`config.mk`:
```
export PLATFORM = asap7
export DESIGN_NAME = ibex_hpm_ctrl_flat
export DESIGN_NICKNAME = d
export VERILOG_FILES = /design/src/rtl/ibex_hpm_ctrl_if.sv /design/src/rtl/ibex_hpm_ctrl.sv /design/src/flat_wrapper.sv
export SDC_FILE = /design/constraint.sdc
export NUM_CORES = 1
export LEC_CHECK = 0
export ABC_AREA = 1
export BUFFER_PORTS_ARGS = -buffer_cell BUFx2_ASAP7_75t_R
export CORE_AREA = 1 1 26 26.2
export CORNER = BC
export DETAILED_ROUTE_END_ITERATION = 16
export DIE_AREA = 0 0 27 27.2
export SETUP_SLACK_MARGIN = 40.0
export SKIP_CTS_REPAIR_TIMING = 1
export SYNTH_ARGS = -nofsm -noshare
export SYNTH_HDL_FRONTEND = slang
export SYNTH_SLANG_ARGS = --single-unit
```
`constraint.sdc`:
```
# times in ps, capacitances in fF
create_clock -name clk_i -period 425 [get_ports clk_i]
set_input_delay 63.75 -clock clk_i [delete_from_list [all_inputs] [get_ports clk_i]]
set_output_delay 63.75 -clock clk_i [all_outputs]
set_load 10 [all_outputs]
```
`src/rtl/ibex_hpm_ctrl_if.sv`:
```
// CSR access bus between the CSR decode logic and the performance-counter control block.
// A single-cycle access: no handshake, read data and hit are combinational.
interface ibex_hpm_ctrl_if;
    logic        access;
    logic        we;
    logic [11:0] addr;
    logic [31:0] wdata;
    logic [31:0] rdata;
    logic        hit;

    modport master (output access, we, addr, wdata, input rdata, hit);
    modport slave  (input access, we, addr, wdata, output rdata, hit);
endinterface

```
`src/rtl/ibex_hpm_ctrl.sv`:
```
// Control and CSR front-end for the machine performance-counter bank: mcountinhibit,
// mhpmevent selectors, registered events and per-counter increment/write strobes.
module ibex_hpm_ctrl #(
    parameter int unsigned NumHpm    = 8,
    parameter int unsigned NumEvents = 16
) (
    input  logic                       clk_i,
    input  logic                       rst_ni,
    ibex_hpm_ctrl_if.slave             csr,
    input  logic [NumEvents-1:0]       events_i,
    input  logic [(NumHpm+2)*64-1:0]   cnt_val_i,
    output logic [NumHpm+1:0]          cnt_inc_o,
    output logic [NumHpm+1:0]          cnt_we_o,
    output logic [NumHpm+1:0]          cnt_weh_o,
    output logic [31:0]                cnt_wdata_o
);

    localparam int unsigned NumCnt      = NumHpm + 2;
    localparam logic [11:0] AddrInhibit = 12'h320;
    localparam logic [11:0] AddrEvent   = 12'h323;
    localparam logic [11:0] AddrCntLo   = 12'hB00;
    localparam logic [11:0] AddrCntHi   = 12'hB80;

    // One inhibit flop per counter; the unused mcountinhibit bit 1 is not stored.
    logic [NumCnt-1:0]    inhibit_q;
    logic [NumEvents-1:0] event_q [NumHpm];
    logic [NumEvents-1:0] ev_q;

    logic [31:0]       inhibit_rdata;
    logic              inhibit_sel;
    logic [NumHpm-1:0] event_sel;
    logic [NumCnt-1:0] lo_sel;
    logic [NumCnt-1:0] hi_sel;
    logic [NumCnt-1:0] raw_inc;
    logic              wr_en;

    // Counter i lives at offset 0 (mcycle), 2 (minstret), then 3.. for the hpm counters.
    function automatic logic [11:0] cnt_offset(int unsigned i);
        return (i == 0) ? 12'd0 : 12'(i + 1);
    endfunction

    always_comb begin
        inhibit_rdata    = '0;
        inhibit_rdata[0] = inhibit_q[0];
        for (int unsigned j = 1; j < NumCnt; j++) begin
            inhibit_rdata[j+1] = inhibit_q[j];
        end
    end

    // NOTE: every output of this block gets a default first, so no path can infer a latch.
    always_comb begin
        csr.hit     = 1'b0;
        csr.rdata   = '0;
        inhibit_sel = 1'b0;
        event_sel   = '0;
        lo_sel      = '0;
        hi_sel      = '0;
        if (csr.addr == AddrInhibit) begin
            csr.hit     = 1'b1;
            csr.rdata   = inhibit_rdata;
            inhibit_sel = 1'b1;
        end
        for (int unsigned k = 0; k < NumHpm; k++) begin
            if (csr.addr == AddrEvent + 12'(k)) begin
                csr.hit      = 1'b1;
                csr.rdata    = 32'(event_q[k]);
                event_sel[k] = 1'b1;
            end
        end
        for (int unsigned i = 0; i < NumCnt; i++) begin
            if (csr.addr == AddrCntLo + cnt_offset(i)) begin
                csr.hit   = 1'b1;
                csr.rdata = cnt_val_i[i*64 +: 32];
                lo_sel[i] = 1'b1;
            end
            if (csr.addr == AddrCntHi + cnt_offset(i)) begin
                csr.hit   = 1'b1;
                csr.rdata = cnt_val_i[i*64+32 +: 32];
                hi_sel[i] = 1'b1;
            end
        end
    end

    assign wr_en       = csr.access & csr.we;
    assign cnt_we_o    = lo_sel & {NumCnt{wr_en}};
    assign cnt_weh_o   = hi_sel & {NumCnt{wr_en}};
    assign cnt_wdata_o = csr.wdata;

    // NOTE: the selectors are a handful of flops, not a RAM, so resetting them in a loop is intended.
    always_ff @(posedge clk_i or negedge rst_ni) begin
        if (!rst_ni) begin
            inhibit_q <= '0;
            ev_q      <= '0;
            for (int unsigned k = 0; k < NumHpm; k++) begin
                event_q[k] <= '0;
            end
        end else begin
            ev_q <= events_i;
            if (wr_en && inhibit_sel) begin
                inhibit_q[0] <= csr.wdata[0];
                for (int unsigned j = 1; j < NumCnt; j++) begin
                    inhibit_q[j] <= csr.wdata[j+1];
                end
            end
            for (int unsigned k = 0; k < NumHpm; k++) begin
                if (wr_en && event_sel[k]) begin
                    event_q[k] <= csr.wdata[NumEvents-1:0];
                end
            end
        end
    end

    always_comb begin
        raw_inc    = '0;
        raw_inc[0] = ev_q[0];
        raw_inc[1] = ev_q[1];
        for (int unsigned k = 0; k < NumHpm; k++) begin
            raw_inc[2+k] = |(ev_q & event_q[k]);
        end
    end

    // A CSR write to a counter drops that cycle's increment rather than deferring it.
    assign cnt_inc_o = raw_inc & ~inhibit_q & ~(cnt_we_o | cnt_weh_o);

endmodule

```
`src/flat_wrapper.sv`:
```
// flat-port wrapper written by rule: the top's interface ports become plain ports
module ibex_hpm_ctrl_flat 
#(
    parameter int unsigned NumHpm    = 8,
    parameter int unsigned NumEvents = 16
)
  (clk_i, rst_ni, events_i, cnt_val_i, cnt_inc_o, cnt_we_o, cnt_weh_o, cnt_wdata_o, csr_access, csr_we, csr_addr, csr_wdata, csr_rdata, csr_hit);
  ibex_hpm_ctrl_if csr_i ();
  input  logic clk_i;
  input  logic rst_ni;
  input  logic [NumEvents-1:0] events_i;
  input  logic [(NumHpm+2)*64-1:0] cnt_val_i;
  output logic [NumHpm+1:0] cnt_inc_o;
  output logic [NumHpm+1:0] cnt_we_o;
  output logic [NumHpm+1:0] cnt_weh_o;
  output logic [31:0] cnt_wdata_o;
  input wire logic [$bits(csr_i.access)-1:0] csr_access;
  input wire logic [$bits(csr_i.we)-1:0] csr_we;
  input wire logic [$bits(csr_i.addr)-1:0] csr_addr;
  input wire logic [$bits(csr_i.wdata)-1:0] csr_wdata;
  output wire logic [$bits(csr_i.rdata)-1:0] csr_rdata;
  output wire logic [$bits(csr_i.hit)-1:0] csr_hit;
  assign csr_i.access = csr_access;
  assign csr_i.we = csr_we;
  assign csr_i.addr = csr_addr;
  assign csr_i.wdata = csr_wdata;
  assign csr_rdata = csr_i.rdata;
  assign csr_hit = csr_i.hit;
  ibex_hpm_ctrl #(.NumHpm(NumHpm), .NumEvents(NumEvents)) u_core (.clk_i(clk_i), .rst_ni(rst_ni), .csr(csr_i), .events_i(events_i), .cnt_val_i(cnt_val_i), .cnt_inc_o(cnt_inc_o), .cnt_we_o(cnt_we_o), .cnt_weh_o(cnt_weh_o), .cnt_wdata_o(cnt_wdata_o));
endmodule
```
# Word-level counts from Yosys, hierarchy flattened
# Cells that the tools add are included.
# totals
ff_bits	154
inputBits	704
output_inout_bits	95
# classes
eq_ne	29
mux	86
bitwise_logic	16
reduce_logical	17
# op_table
cell	count
$mux W32	20
$eq A12 B12 Y1 const B	20
$and A16 B16 Y16	8
$mux W16	8
$reduce_or A16 Y1	8
$eq A12 B10 Y1 const B	9
$mux W1	57
$and A10 B10 Y10	4
$not A10 Y10	2
$mux W11	1
$or A10 B10 Y10	1
$logic_and A1 B1 Y1	9
$and A1 B1 Y1	1

# Logic depth before layout (Yosys ltp)
# Gate-level depths: netlist of run 1.
# depth
ltp_word	30
mapped_depth	20
ltp_nobuf	19

# Worst setup path after synthesis of run 1
# No wires, ideal clock.
# synth_path
kind	input-to-output
from	input port csr_addr[10]
to	output port cnt_inc_o[7]
arrival_ps	315.9
required_ps	361.2
setup_slack_ps	45.4
path_stages	12
path_buffers	5
path_cell_list	INVx1 AND4x1 BUFx6f NAND2x1 BUFx6f INVx1 BUFx2 BUFx2 BUFx2 AND3x1 NOR2x1 AND3x1
# synth_via
elab_chain_cells	6
elab_cells_between_ends	9
cone_classes	2 x eq/ne; 2 x mux; 5 x bitwise
# synth_rtl
element	line	rtl
start, declared	flat_wrapper.sv:19	input wire logic [$bits(csr_i.addr)-1:0] csr_addr;
$eq A12 B12 Y1	ibex_hpm_ctrl.sv:71	if (csr.addr == AddrCntLo + cnt_offset(i)) begin
$mux W1	ibex_hpm_ctrl.sv:71	
$and A10 B10 Y10	ibex_hpm_ctrl.sv:85	assign cnt_we_o = lo_sel & {NumCnt{wr_en}};
via cnt_we_o[7]	flat_wrapper.sv:14	output logic [NumHpm+1:0] cnt_we_o;
$or A10 B10 Y10	ibex_hpm_ctrl.sv:123	assign cnt_inc_o = raw_inc & ~inhibit_q & ~(cnt_we_o | cnt_weh_o);
$not A10 Y10	ibex_hpm_ctrl.sv:123	
$and A10 B10 Y10	ibex_hpm_ctrl.sv:123	
end, declared	flat_wrapper.sv:13	output logic [NumHpm+1:0] cnt_inc_o;
# The timed path passes the listed nets, and every way through them passes these cells.

# Worst setup path after layout of run 1
# layout_path
from	input port csr_addr[4]
to	output port csr_rdata[1]
# layout_via
elab_chain_cells	29
elab_cells_between_ends	56
cone_classes	28 x eq/ne; 28 x mux
# layout_rtl
element	line	rtl
$eq A12 B10 Y1	ibex_hpm_ctrl.sv:64	if (csr.addr == AddrEvent + 12'(k)) begin
$mux W16 (8 in a row)	ibex_hpm_ctrl.sv:64	
$mux W32	ibex_hpm_ctrl.sv:71	
$mux W32	ibex_hpm_ctrl.sv:76	if (csr.addr == AddrCntHi + cnt_offset(i)) begin
$mux W32	ibex_hpm_ctrl.sv:71	
$mux W32	ibex_hpm_ctrl.sv:76	
$mux W32	ibex_hpm_ctrl.sv:71	
$mux W32	ibex_hpm_ctrl.sv:76	
[6 not listed]	--	
$mux W32	ibex_hpm_ctrl.sv:71	
$mux W32	ibex_hpm_ctrl.sv:76	
$mux W32	ibex_hpm_ctrl.sv:71	
$mux W32	ibex_hpm_ctrl.sv:76	
$mux W32	ibex_hpm_ctrl.sv:71	
$mux W32	ibex_hpm_ctrl.sv:76	
$mux W32	ibex_hpm_ctrl.sv:71	
$mux W32 *	ibex_hpm_ctrl.sv:76	
end, declared	flat_wrapper.sv:21	output wire logic [$bits(csr_i.rdata)-1:0] csr_rdata;
# Every way passes the cells marked *; elsewhere a longest branch is shown, timed or not.

==> reports/metrics.yaml, run 1 <==
detailed_routing:
  routed_wirelength_mm: 13.5
  detail_route.first_pass.iterations: 6
  ant_nets: 0
  routedWlPerCell_um: 4.44
  via_per_inst: 8.72
  dr.first_iter.drc_count: 930
  drc: 0
  num_vias: 26449
critical_path:
  end_kind: "output pin"
  path_max_fanout: 6
  cp-endpoint: "csr_rdata[1]"
  r2r_start: "u_core.event_q[43]$_DFFE_PN0P_"
  worst_ep_arrival_time_ps: 351
  reg2reg_to: "u_core.event_q[43]$_DFFE_PN0P_"
  required_ps: 361
  critPathLaunch: "csr_addr[4]"
  reg2reg_slack_ps: 325
  startpoint_type: "input pin"
  path_class: "input pin to output pin"
  rr_worst_depth: 2
synthesis:
  netlist_top_cells_count: "256 x AO21x1, 228 x INVx1, 154 x DFFASRHQNx1, 154 x NOR2x1, 146 x BUFx2"
  synth_area_um2: 216
  seq_area_frac_synth: 0.271
  synth_cell_type_count: 39
  yosysMostFrequentCell: "AO21x1"
  synth_area_per_cell_um2: 0.119
  ys.flop_type: "DFFASRHQNx1"
  synth_top_area_frac: 0.271
  async_reset_ff_frac: 1.00
  ys_warn_count: 1
  synth-seq-cells: 154
  syn_inst: 1811
  yosysTopAreaCell: "DFFASRHQNx1"
  ys_top_cells_by_area: "DFFASRHQNx1 27%, AO21x1 10%, NOR2x1 6.2%"
cts:
  clk_pin_slew_worst_paths_ps: 14
  cts_max_level: 4
  cts.sinks: 154
  numCtsBuffers: 17
  clkLatencyLatePin_ps: 61
  clock_path_buffers: 2
  cts_tree: "built"
  cts-root-buf: "BUFx8"
timing:
  max_freq_ghz: 2.41
  finalSetupViolCount: 0
  fin_crit_sh: 0.976
  slew_headroom: 0.437
  tightest_slew_ps: 180
  layout_setup_ws_ps: 10.1
  hold_viol: 0
  rsz0062_at_grt: "yes"
  fin_skew_ps: 0
  final_max_slew_viol_count: 0
  period_needed_ps: 415
run_status:
  status: "completed"
power_and_ir_drop:
  pwr_density_cell_nw_per_um2: 4280
  leakage_nw: 223
  ir_worst_vdd_mv: 4.11
placed_design:
  hpwl_mm: 11.2
  place.port_buffers: 766
  gp_congestion: 0.764
  placed_area_um2: 286
  dp_slack_ps: -11.9
grt:
  grt_max_degree: 79
  grt_pass1_vias: 22088
  grt_pass1_wl_mm: 17.0
  track_usage: 0.205
  gr-total-overflow: 0
floorplan:
  dieArea_um2: 734
  ios: 799
  fp.dieW_um: 27
  initial_utilization: 0.344
  fp.coreArea_um2: 626
  row_count: 93
  die_h_um: 27.2
layout:
  syn_to_final_growth_pct: 44.8
  diodes: 0
  nNetsFinal: 3537
  finalInstanceArea_um2: 312
  final_layout_size_suffix_gt1_frac: 0.482
flow_run:
  drv_cap: 0
worst_hold_path:
  hold_class: "input pin to asynchronous set/reset pin"
-- sequential cells by signal (all words and copies together) (netlist names) --
signal            cells
u_core.ev_q          16
u_core.inhibit_q     10
u_core.event_q      128
-- worst max-delay path: stages --
cell and delay (ps):
BUFx12f 10, NOR2x2 10, INVx3 9, NOR2x2 18, NAND2x2 19, NOR2x2 17
BUFx6f 18, AOI211x1 13, NAND3x1 9, OR4x1 29, AOI21x1 15, NAND2x1 10
AOI21x1 12, AOI21x1 11, OAI21x1 12, AOI21x1 11, NOR3x1 17, OAI21x1 12
BUFx6f 20
-- cell families (layout without fill, tap and decap cells) --
kind of cell	after synthesis	after routing	share of synthesized area
compound gates	806	806	0.420
simple gates	448	451	0.201
buf+inv	402	1281	0.108
flops	154	154	0.271
other cells	1	154	0.000203
-- final cells by class --
cell class | instances | area [µm²]
tap | 186 | 5.42
sequential | 154 | 58.4
timing repair buffer | 1009 | 85.0
fill | 3500 | 314
clock buffer | 21 | 6.18
inverter | 238 | 11.1
multi-input combinational | 1257 | 137
tie | 154 | 6.74
clock inverter | 11 | 2.01
timing repair inverter | 2 | 0.117
-- how the worst min path moves through the flow --
stage	start	slack, ps	depth (start not counted)	to
after global routing	rst_ni	2	1	u_core.event_q[44]$_DFFE_PN0P_
after detailed placement	u_core.event_q[124]$_DFFE_PN0P_	49	2	u_core.event_q[124]$_DFFE_PN0P_
after global placement	u_core.event_q[124]$_DFFE_PN0P_	49	2	u_core.event_q[124]$_DFFE_PN0P_
after CTS	events_i[15]	-5	1	u_core.ev_q[15]$_DFF_PN0_
after floorplan	rst_ni	47	0	u_core.ev_q[0]$_DFF_PN0_
final	rst_ni	0.3	1	u_core.event_q[44]$_DFFE_PN0P_
-- routing by layer --
metal	GRT usage	vias to the layer above	routed length, µm
M4	0.106	821	2350
M6	0.0162	22	107
M5	0.116	58	1400
M1	-	8495	-
M2	0.417	13789	3920
M3	0.363	3264	5580
M7	0.0123	-	87
-- where the power goes --
part	switching [mW]	internal (mW)	total [mW]
sequential	0.00166	0.315	0.316
clock	0.284	0.440	0.723
combinational	0.156	0.140	0.296
total	0.441	0.894	1.34
-- stage by stage --
stage,hold slack (ps),TNS (ps),utilization,power (mW),instances
floorplan,46.8,0,-,0.414,1964
global placement,49.0,-37.5,0.457,0.593,2901
detailed placement,49.3,-44.8,0.457,0.593,2901
CTS,-4.70,-47.3,0.470,1.31,2933
global route,1.91,0,0.498,1.36,3032
finish,0.314,0,0.498,1.34,3032
-- placed cells by master (no fill, tap or decap), types with 7 or more instances in the layout --
| cell type | synthesis | layout |
|---|---|---|
| OR5x1 | 34 | 34 |
| AO32x1 | 99 | 99 |
| AOI22x1 | 28 | 28 |
| OR2x2 | 13 | 13 |
| BUFx3 | 8 | 146 |
| AOI21x1 | 54 | 54 |
| AND2x2 | 56 | 54 |
| TIEHIx1 | 1 | 154 |
| BUFx4f | 3 | 9 |
| DFFASRHQNx1 | 154 | 154 |
| BUFx12f | 0 | 9 |
| NOR2x2 | 13 | 33 |
| NAND2x2 | 9 | 19 |
| INVx5 | 0 | 9 |
| NAND3x1 | 7 | 7 |
| BUFx6f | 6 | 98 |
| NOR3x1 | 10 | 9 |
| AO22x1 | 54 | 51 |
| AO21x2 | 0 | 7 |
| AO221x1 | 83 | 81 |
| AOI221x1 | 16 | 16 |
| NAND2x1 | 55 | 45 |
| OA211x2 | 18 | 18 |
| NOR2x1 | 154 | 136 |
| OA22x2 | 11 | 11 |
| INVx2 | 8 | 15 |
| OR4x1 | 18 | 18 |
| BUFx2 | 146 | 744 |
| AND3x1 | 66 | 60 |
| OAI21x1 | 54 | 54 |
| OA21x2 | 131 | 131 |
| INVx1 | 228 | 213 |
| AO21x1 | 256 | 249 |
| BUFx16f | 0 | 16 |
Note: power is estimated with default switching activity, not from simulation.
==> run 2: changes to the inputs <==
ABC_AREA = 0   (was 1)
CORE_AREA = 1 1 26.4 26.6   (was 1 1 26 26.2)
DIE_AREA = 0 0 27.4 27.6   (was 0 0 27 27.2)
PLACE_DENSITY = 0.7   (was unset)
==> reports/metrics.yaml, run 2 <==
timing:
  hold_viol: 0  # unchanged
  slew_headroom: 0.481  # +0.0439
  fin_crit_sh: 0.971  # -0.00482
  hold_ws_ps: 6.62  # +6.31 ps
  tightest_slew_ps: 166  # -14.1 ps
  finalSetupViolCount: 0  # unchanged
  period_needed_ps: 413  # -2.05 ps
  layout_setup_ws_ps: 12.2  # +2.05 ps
  rsz0062_at_grt: "yes"
  final_max_slew_viol_count: 0  # unchanged
  fin_skew_ps: 0  # unchanged
  max_freq_ghz: 2.42  # +0.50%
grt:
  grt_pass1_wl_mm: 17.1  # +0.52%
  track_usage: 0.199  # -0.00533
  grt_pass1_vias: 21602  # -2.2%
  gr-total-overflow: 0  # unchanged
  grt_max_degree: 74  # -6.3%
detailed_routing:
  route.m3.wl_mm: 5.53  # -1.0%
  routed_wirelength_mm: 13.5  # +0.71%
  num_vias: 25636  # -3.1%
  via_per_inst: 9.41  # +7.9%
  m4_length_mm: 2.87  # +22%
  drc: 0  # unchanged
  wl_m2_mm: 3.21  # -18%
  ant_nets: 0  # unchanged
  detail_route.first_pass.iterations: 5  # -1
  routedWlPerCell_um: 4.98  # +12%
  dr.first_iter.drc_count: 1041  # +12%
layout:
  syn_to_final_growth_pct: 46.8
  largest_reg_flops: 128  # unchanged
  final_layout_size_suffix_gt1_frac: 0.557  # +0.0749
  nNetsFinal: 3178  # -10%
  most-common-layout-cells: "744 x BUFx2, 210 x AO21x1, 154 x DFFASRHQNx1, 154 x TIEHIx1, 140 x NOR2x1"
  final_common_cell: "BUFx2"
  biggestRegsByFlops: "u_core.event_q (128), u_core.ev_q (16), u_core.inhibit_q (10)"
  finalInstanceArea_um2: 290  # -7.0%
  diodes: 0  # unchanged
  largest_register: "u_core.event_q"
power_and_ir_drop:
  leakage_nw: 212  # -4.8%
  pwr_density_cell_nw_per_um2: 5040  # +18%
  internal-power_mw: 1.05  # +17%
  swShare: 0.283  # -0.0467
  p_sw_mw: 0.415  # -6.0%
  pwr-share-clk: 0.460  # -0.082
  power_frac_comb: 0.208  # -0.014
  p_seq_frac: 0.332  # +0.095
  ir_worst_vdd_mv: 4.29  # +4.4%
synthesis:
  ys_top_cells_by_area: "DFFASRHQNx1 29%, AO21x1 9.4%, AO221x1 7.7%"
  async_reset_ff_frac: 1.00  # unchanged
  synth_area_um2: 198  # -8.2%
  seq_area_frac_synth: 0.295  # +0.0242
  synth_top_area_frac: 0.295  # +0.0242
  yosysMostFrequentCell: "AO21x1"
  synth-seq-cells: 154  # unchanged
  ys.flop_type: "DFFASRHQNx1"
  ys_warn_count: 1  # unchanged
  yosysTopAreaCell: "DFFASRHQNx1"
  netlist_top_cells_count: "212 x AO21x1, 177 x BUFx2, 154 x DFFASRHQNx1"
  synth_cell_type_count: 35  # -10%
  synth_area_per_cell_um2: 0.132  # +11%
  syn_inst: 1502  # -17%
run_status:
  status: "completed"
floorplan:
  ios: 799  # unchanged
  fp.coreArea_um2: 643  # +2.6%
  row_count: 94  # +1.1%
  fp.dieW_um: 27.4  # +1.5%
  initial_utilization: 0.308  # -0.0363
  die_h_um: 27.6  # +1.5%
  dieArea_um2: 756  # +3.0%
critical_path:
  rr_worst_depth: 2  # unchanged
  required_ps: 361  # about the same
  path_max_fanout: 6  # unchanged
  worst_ep_arrival_time_ps: 349  # -2 ps
  r2r_start: "u_core.event_q[9]$_DFFE_PN0P_"
  path_class: "input pin to output pin"
  startpoint_type: "input pin"
  end_kind: "output pin"
  critPathLaunch: "csr_addr[4]"
placed_design:
  gp_congestion: 0.796  # +4.3%
  hpwl_mm: 11.2  # +0.47%
  place.port_buffers: 766  # unchanged
  dp_slack_ps: -7.61  # +4.27 ps
  placed_area_um2: 270  # -5.7%
worst_hold_path:
  hold_path_depth: 2
  hold_class: "input pin to flip-flop"
  holdCritStartpoint: "events_i[6]"
flow_run:
  drv_cap: 0  # unchanged
cts:
  clock_path_buffers: 2  # unchanged
  clkLatencyLatePin_ps: 60  # about the same
  cts-root-buf: "BUFx8"
  cts_max_level: 4  # unchanged
  clk_pin_slew_worst_paths_ps: 11  # -3 ps
  cts.sinks: 154  # unchanged
  cts_tree: "built"
  numCtsBuffers: 17  # unchanged
==> run 2: cell count changes in the layout (fill, tap and decap cells not counted), sizes merged, moves of 50 or more <==
cell,delta
OA22,+79
OR3,+59
AO22,-53
OA21,-61
OAI21,-50
INV,-221
==> run 2: stage by stage <==
| step | power, mW | setup TNS, ps | std cells | util |
|---|---|---|---|---|
| final | 1.46 | 0 | 2723 | 0.452 |
| after global routing | 1.48 | 0 | 2723 | 0.452 |
| after CTS | 1.43 | -41.8 | 2665 | 0.431 |
| after detailed placement | 0.774 | -31.3 | 2633 | 0.420 |
| after global placement | 0.774 | -29.1 | 2633 | 0.420 |
| after floorplan | 0.592 | 0 | 1655 | - |
==> run 2: cell families (layout without fill, tap and decap cells) <==
family                 Yosys count  count (layout)  synth area share
buffers and inverters          205            1037            0.0741
flip-flops                     154             154             0.295
other                            1             154          0.000221
AND/OR/NAND/NOR                424             424             0.195
AO/OA/AOI/OAI                  718             718             0.436
==> run 2: path summary, 6_finish.rpt <==
check                                                  end  slack (ps)
max reg2reg                  u_core.event_q[9]$_DFFE_PN0P_         327
max                                          csr_rdata[15]          12
min reg2reg                u_core.inhibit_q[3]$_DFFE_PN0P_          53
min                               u_core.ev_q[6]$_DFF_PN0_           7
max in group asynchronous  u_core.event_q[124]$_DFFE_PN0P_         306
min in group asynchronous         u_core.ev_q[5]$_DFF_PN0_           8
==> run 2: worst max-delay path, cell delays in order <==
cell and delay (ps):
BUFx12f 10, OR3x2 28, OR5x1 43, BUFx10 26
OA222x2 22, OA211x2 25, OA31x2 19, AO21x1 14
AO32x1 20, OA222x2 21, OR3x2 28, BUFx6f 20
==> run 2: layout make-up <==
cell class / count / area, µm²
fillers: 3272 / 352
clock buffers: 23 / 6.07
inverters: 16 / 0.889
tie cells: 154 / 6.74
flip-flops and latches: 154 / 58.4
multi-input cells: 1142 / 128
well taps: 236 / 6.88
clock inverters: 9 / 0.773
repair buffers: 988 / 83.0
repair inverters: 1 / 0.0437
==> run 2: routing by layer <==
| metal | share of wire | track usage | vias up |
|---|---|---|---|
| M1 | - | - | 7809 |
| M2 | 0.24 | 0.342 | 12762 |
| M3 | 0.41 | 0.356 | 3861 |
| M4 | 0.21 | 0.149 | 1064 |
| M5 | 0.12 | 0.126 | 118 |
| M6 | 0.017 | 0.0295 | 22 |
| M7 | 0.0062 | 0.0108 | - |
==> run 2: power by group through the flow <==
stage	Combinational (mW)	Clock, mW	Sequential [mW]
global placement	0.279	0	0.494
global route	0.308	0.687	0.485
finish	0.304	0.672	0.486
floorplan	0.108	0	0.485
CTS	0.281	0.666	0.485
detailed placement	0.280	0	0.494
==> run 3: changes to the inputs <==
clock period = 500 ps   (was 425 ps; I/O delays follow)
==> reports/metrics.yaml, run 3 (synthesized netlist as in run 2, its figures left out) <==
power_and_ir_drop:
  ir_worst_vdd_mv: 3.69  # -14%
  pwr_density_cell_nw_per_um2: 4620  # -8.3%
  p_total_mw: 1.25  # -15%
  leakage_nw: 183  # -14%
placed_design:
  place.port_buffers: 766  # unchanged
  gp_congestion: 0.783  # -1.6%
  hpwl_mm: 11.1  # -1.0%
  dpl.cell_count: 2538  # -3.6%
  dp_slack_ps: 19.8  # +27.4 ps
critical_path:
  end_kind: "output pin"
  worst_ep_arrival_time_ps: 390  # +41 ps
  startpoint_type: "input pin"
  required_ps: 425  # +64 ps
  path_max_fanout: 7  # +1
  path_class: "input pin to output pin"
  rr_worst_depth: 2  # unchanged
cts:
  cts_max_level: 4  # unchanged
  clk_pin_slew_worst_paths_ps: 13  # +2 ps
  cts_tree: "built"
  clock_path_buffers: 2  # unchanged
  cts-root-buf: "BUFx8"
  numCtsBuffers: 17  # unchanged
  cts.sinks: 154  # unchanged
  clkLatencyLatePin_ps: 59  # about the same
timing:
  setup_tns_ps: 0  # unchanged
  hold_viol: 0  # unchanged
  finalSetupViolCount: 0  # unchanged
  period_needed_ps: 465
  fin_crit_sh: 0.929
  slew_headroom: 0.282  # -0.199
  fin_skew_ps: 0  # unchanged
  max_freq_ghz: 2.15
  layout_setup_ws_ps: 35.3  # +23.1 ps
  tightest_slew_ps: 230  # +63.7 ps
  final_max_slew_viol_count: 0  # unchanged
  rsz0062_at_grt: "yes"
layout:
  syn_to_final_growth_pct: 36.6
  most-common-layout-cells: "753 x BUFx2, 212 x AO21x1, 154 x DFFASRHQNx1, 154 x TIEHIx1, 143 x NOR2x1"
  final_layout_size_suffix_gt1_frac: 0.522  # -0.0356
  biggestRegsByFlops: "u_core.event_q (128), u_core.ev_q (16), u_core.inhibit_q (10)"
  finish.utilization: 0.421  # -0.0313
  nNetsFinal: 3037  # -4.4%
  diodes: 0  # unchanged
  fin_cells: 2582  # -5.2%
  final_common_cell: "BUFx2"
  largest_register: "u_core.event_q"
  largest_reg_flops: 128  # unchanged
floorplan:
  ios: 799  # unchanged
  die_h_um: 27.6  # unchanged
  initial_utilization: 0.308  # unchanged
  fp.coreArea_um2: 643  # unchanged
  row_count: 94  # unchanged
  dieArea_um2: 756  # unchanged
  fp.dieW_um: 27.4  # unchanged
detailed_routing:
  detail_route.first_pass.iterations: 6  # +1
  drc: 0  # unchanged
  dr.first_iter.drc_count: 941  # -9.6%
  num_vias: 25213  # -1.7%
  ant_nets: 0  # unchanged
  routedWlPerCell_um: 5.19  # +4.4%
  routed_wirelength_mm: 13.4  # -1.0%
  via_per_inst: 9.76  # +3.7%
flow_run:
  drv_cap: 0  # unchanged
grt:
  gr-total-overflow: 0  # unchanged
  track_usage: 0.201  # +0.00114
  grt_pass1_wl_mm: 17.1  # about the same
  grt_pass1_vias: 21266  # -1.6%
  grt_max_degree: 123  # +66%
run_status:
  status: "completed"
worst_hold_path:
  hold_class: "input pin to flip-flop"
  hold_path_depth: 1  # -1
run 3: cell types whose count changed in the layout (fill, tap and decap cells not counted), sizes merged:
cell     delta
BUF       -143
CKINVDC     +2
run 3: path summary, 6_finish.rpt:
check,from,end,slack [ps]
worst max-delay path,csr_addr[9],csr_rdata[7],35
worst min-delay path,events_i[11],u_core.ev_q[11]$_DFF_PN0_,11
worst max register to register,u_core.inhibit_q[7]$_DFFE_PN0P_,u_core.inhibit_q[7]$_DFFE_PN0P_,399
worst min register to register,u_core.inhibit_q[2]$_DFFE_PN0P_,u_core.inhibit_q[2]$_DFFE_PN0P_,52
max in group asynchronous,rst_ni,u_core.event_q[120]$_DFFE_PN0P_,357
min in group asynchronous,rst_ni,u_core.ev_q[5]$_DFF_PN0_,21
run 3: area by class of cell:
class,count,area (µm²)
fillers,3262,372
multi-input cells,1142,126
repair buffers,848,64.1
flip-flops and latches,154,58.4
well taps,236,6.88
tie cells,154,6.74
clock buffers,20,5.95
clock inverters,12,1.63
inverters,16,0.758
run 3: stage by stage:
stage	area (µm²)	hold slack [ps]
2_1_floorplan	205	48.6
3_3_place_gp	260	52.1
3_5_place_dp	260	51.5
4_1_cts	268	10.5
5_1_grt	270	9.19
6_report	270	11.0
run 3: routing by layer:
| layer | vias to the layer above | routed length [µm] | GRT usage |
|---|---|---|---|
| M1 | 7528 | - | - |
| M2 | 12663 | 3270 | 0.348 |
| M3 | 3870 | 5660 | 0.371 |
| M4 | 1036 | 2810 | 0.146 |
| M5 | 100 | 1440 | 0.118 |
| M6 | 16 | 202 | 0.0217 |
| M7 | - | 29 | 0.00399 |
run 3: worst max-delay path, cell delays in order:
cell and delay [ps]:
BUFx2 12, NAND2x1 12, OR3x1 38, BUFx3 25, OR3x2 37, OA22x2 25
OA211x2 29, OA222x2 22, AOI211x1 13, OA21x2 23, OA31x2 20, OA22x2 18
BUFx2 27
run 3: where the power goes:
part	internal, mW	switching [mW]	leakage, nW
sequential	0.401	0.0126	19.9
clock	0.359	0.235	6.94
combinational	0.121	0.120	156
total	0.881	0.367	183
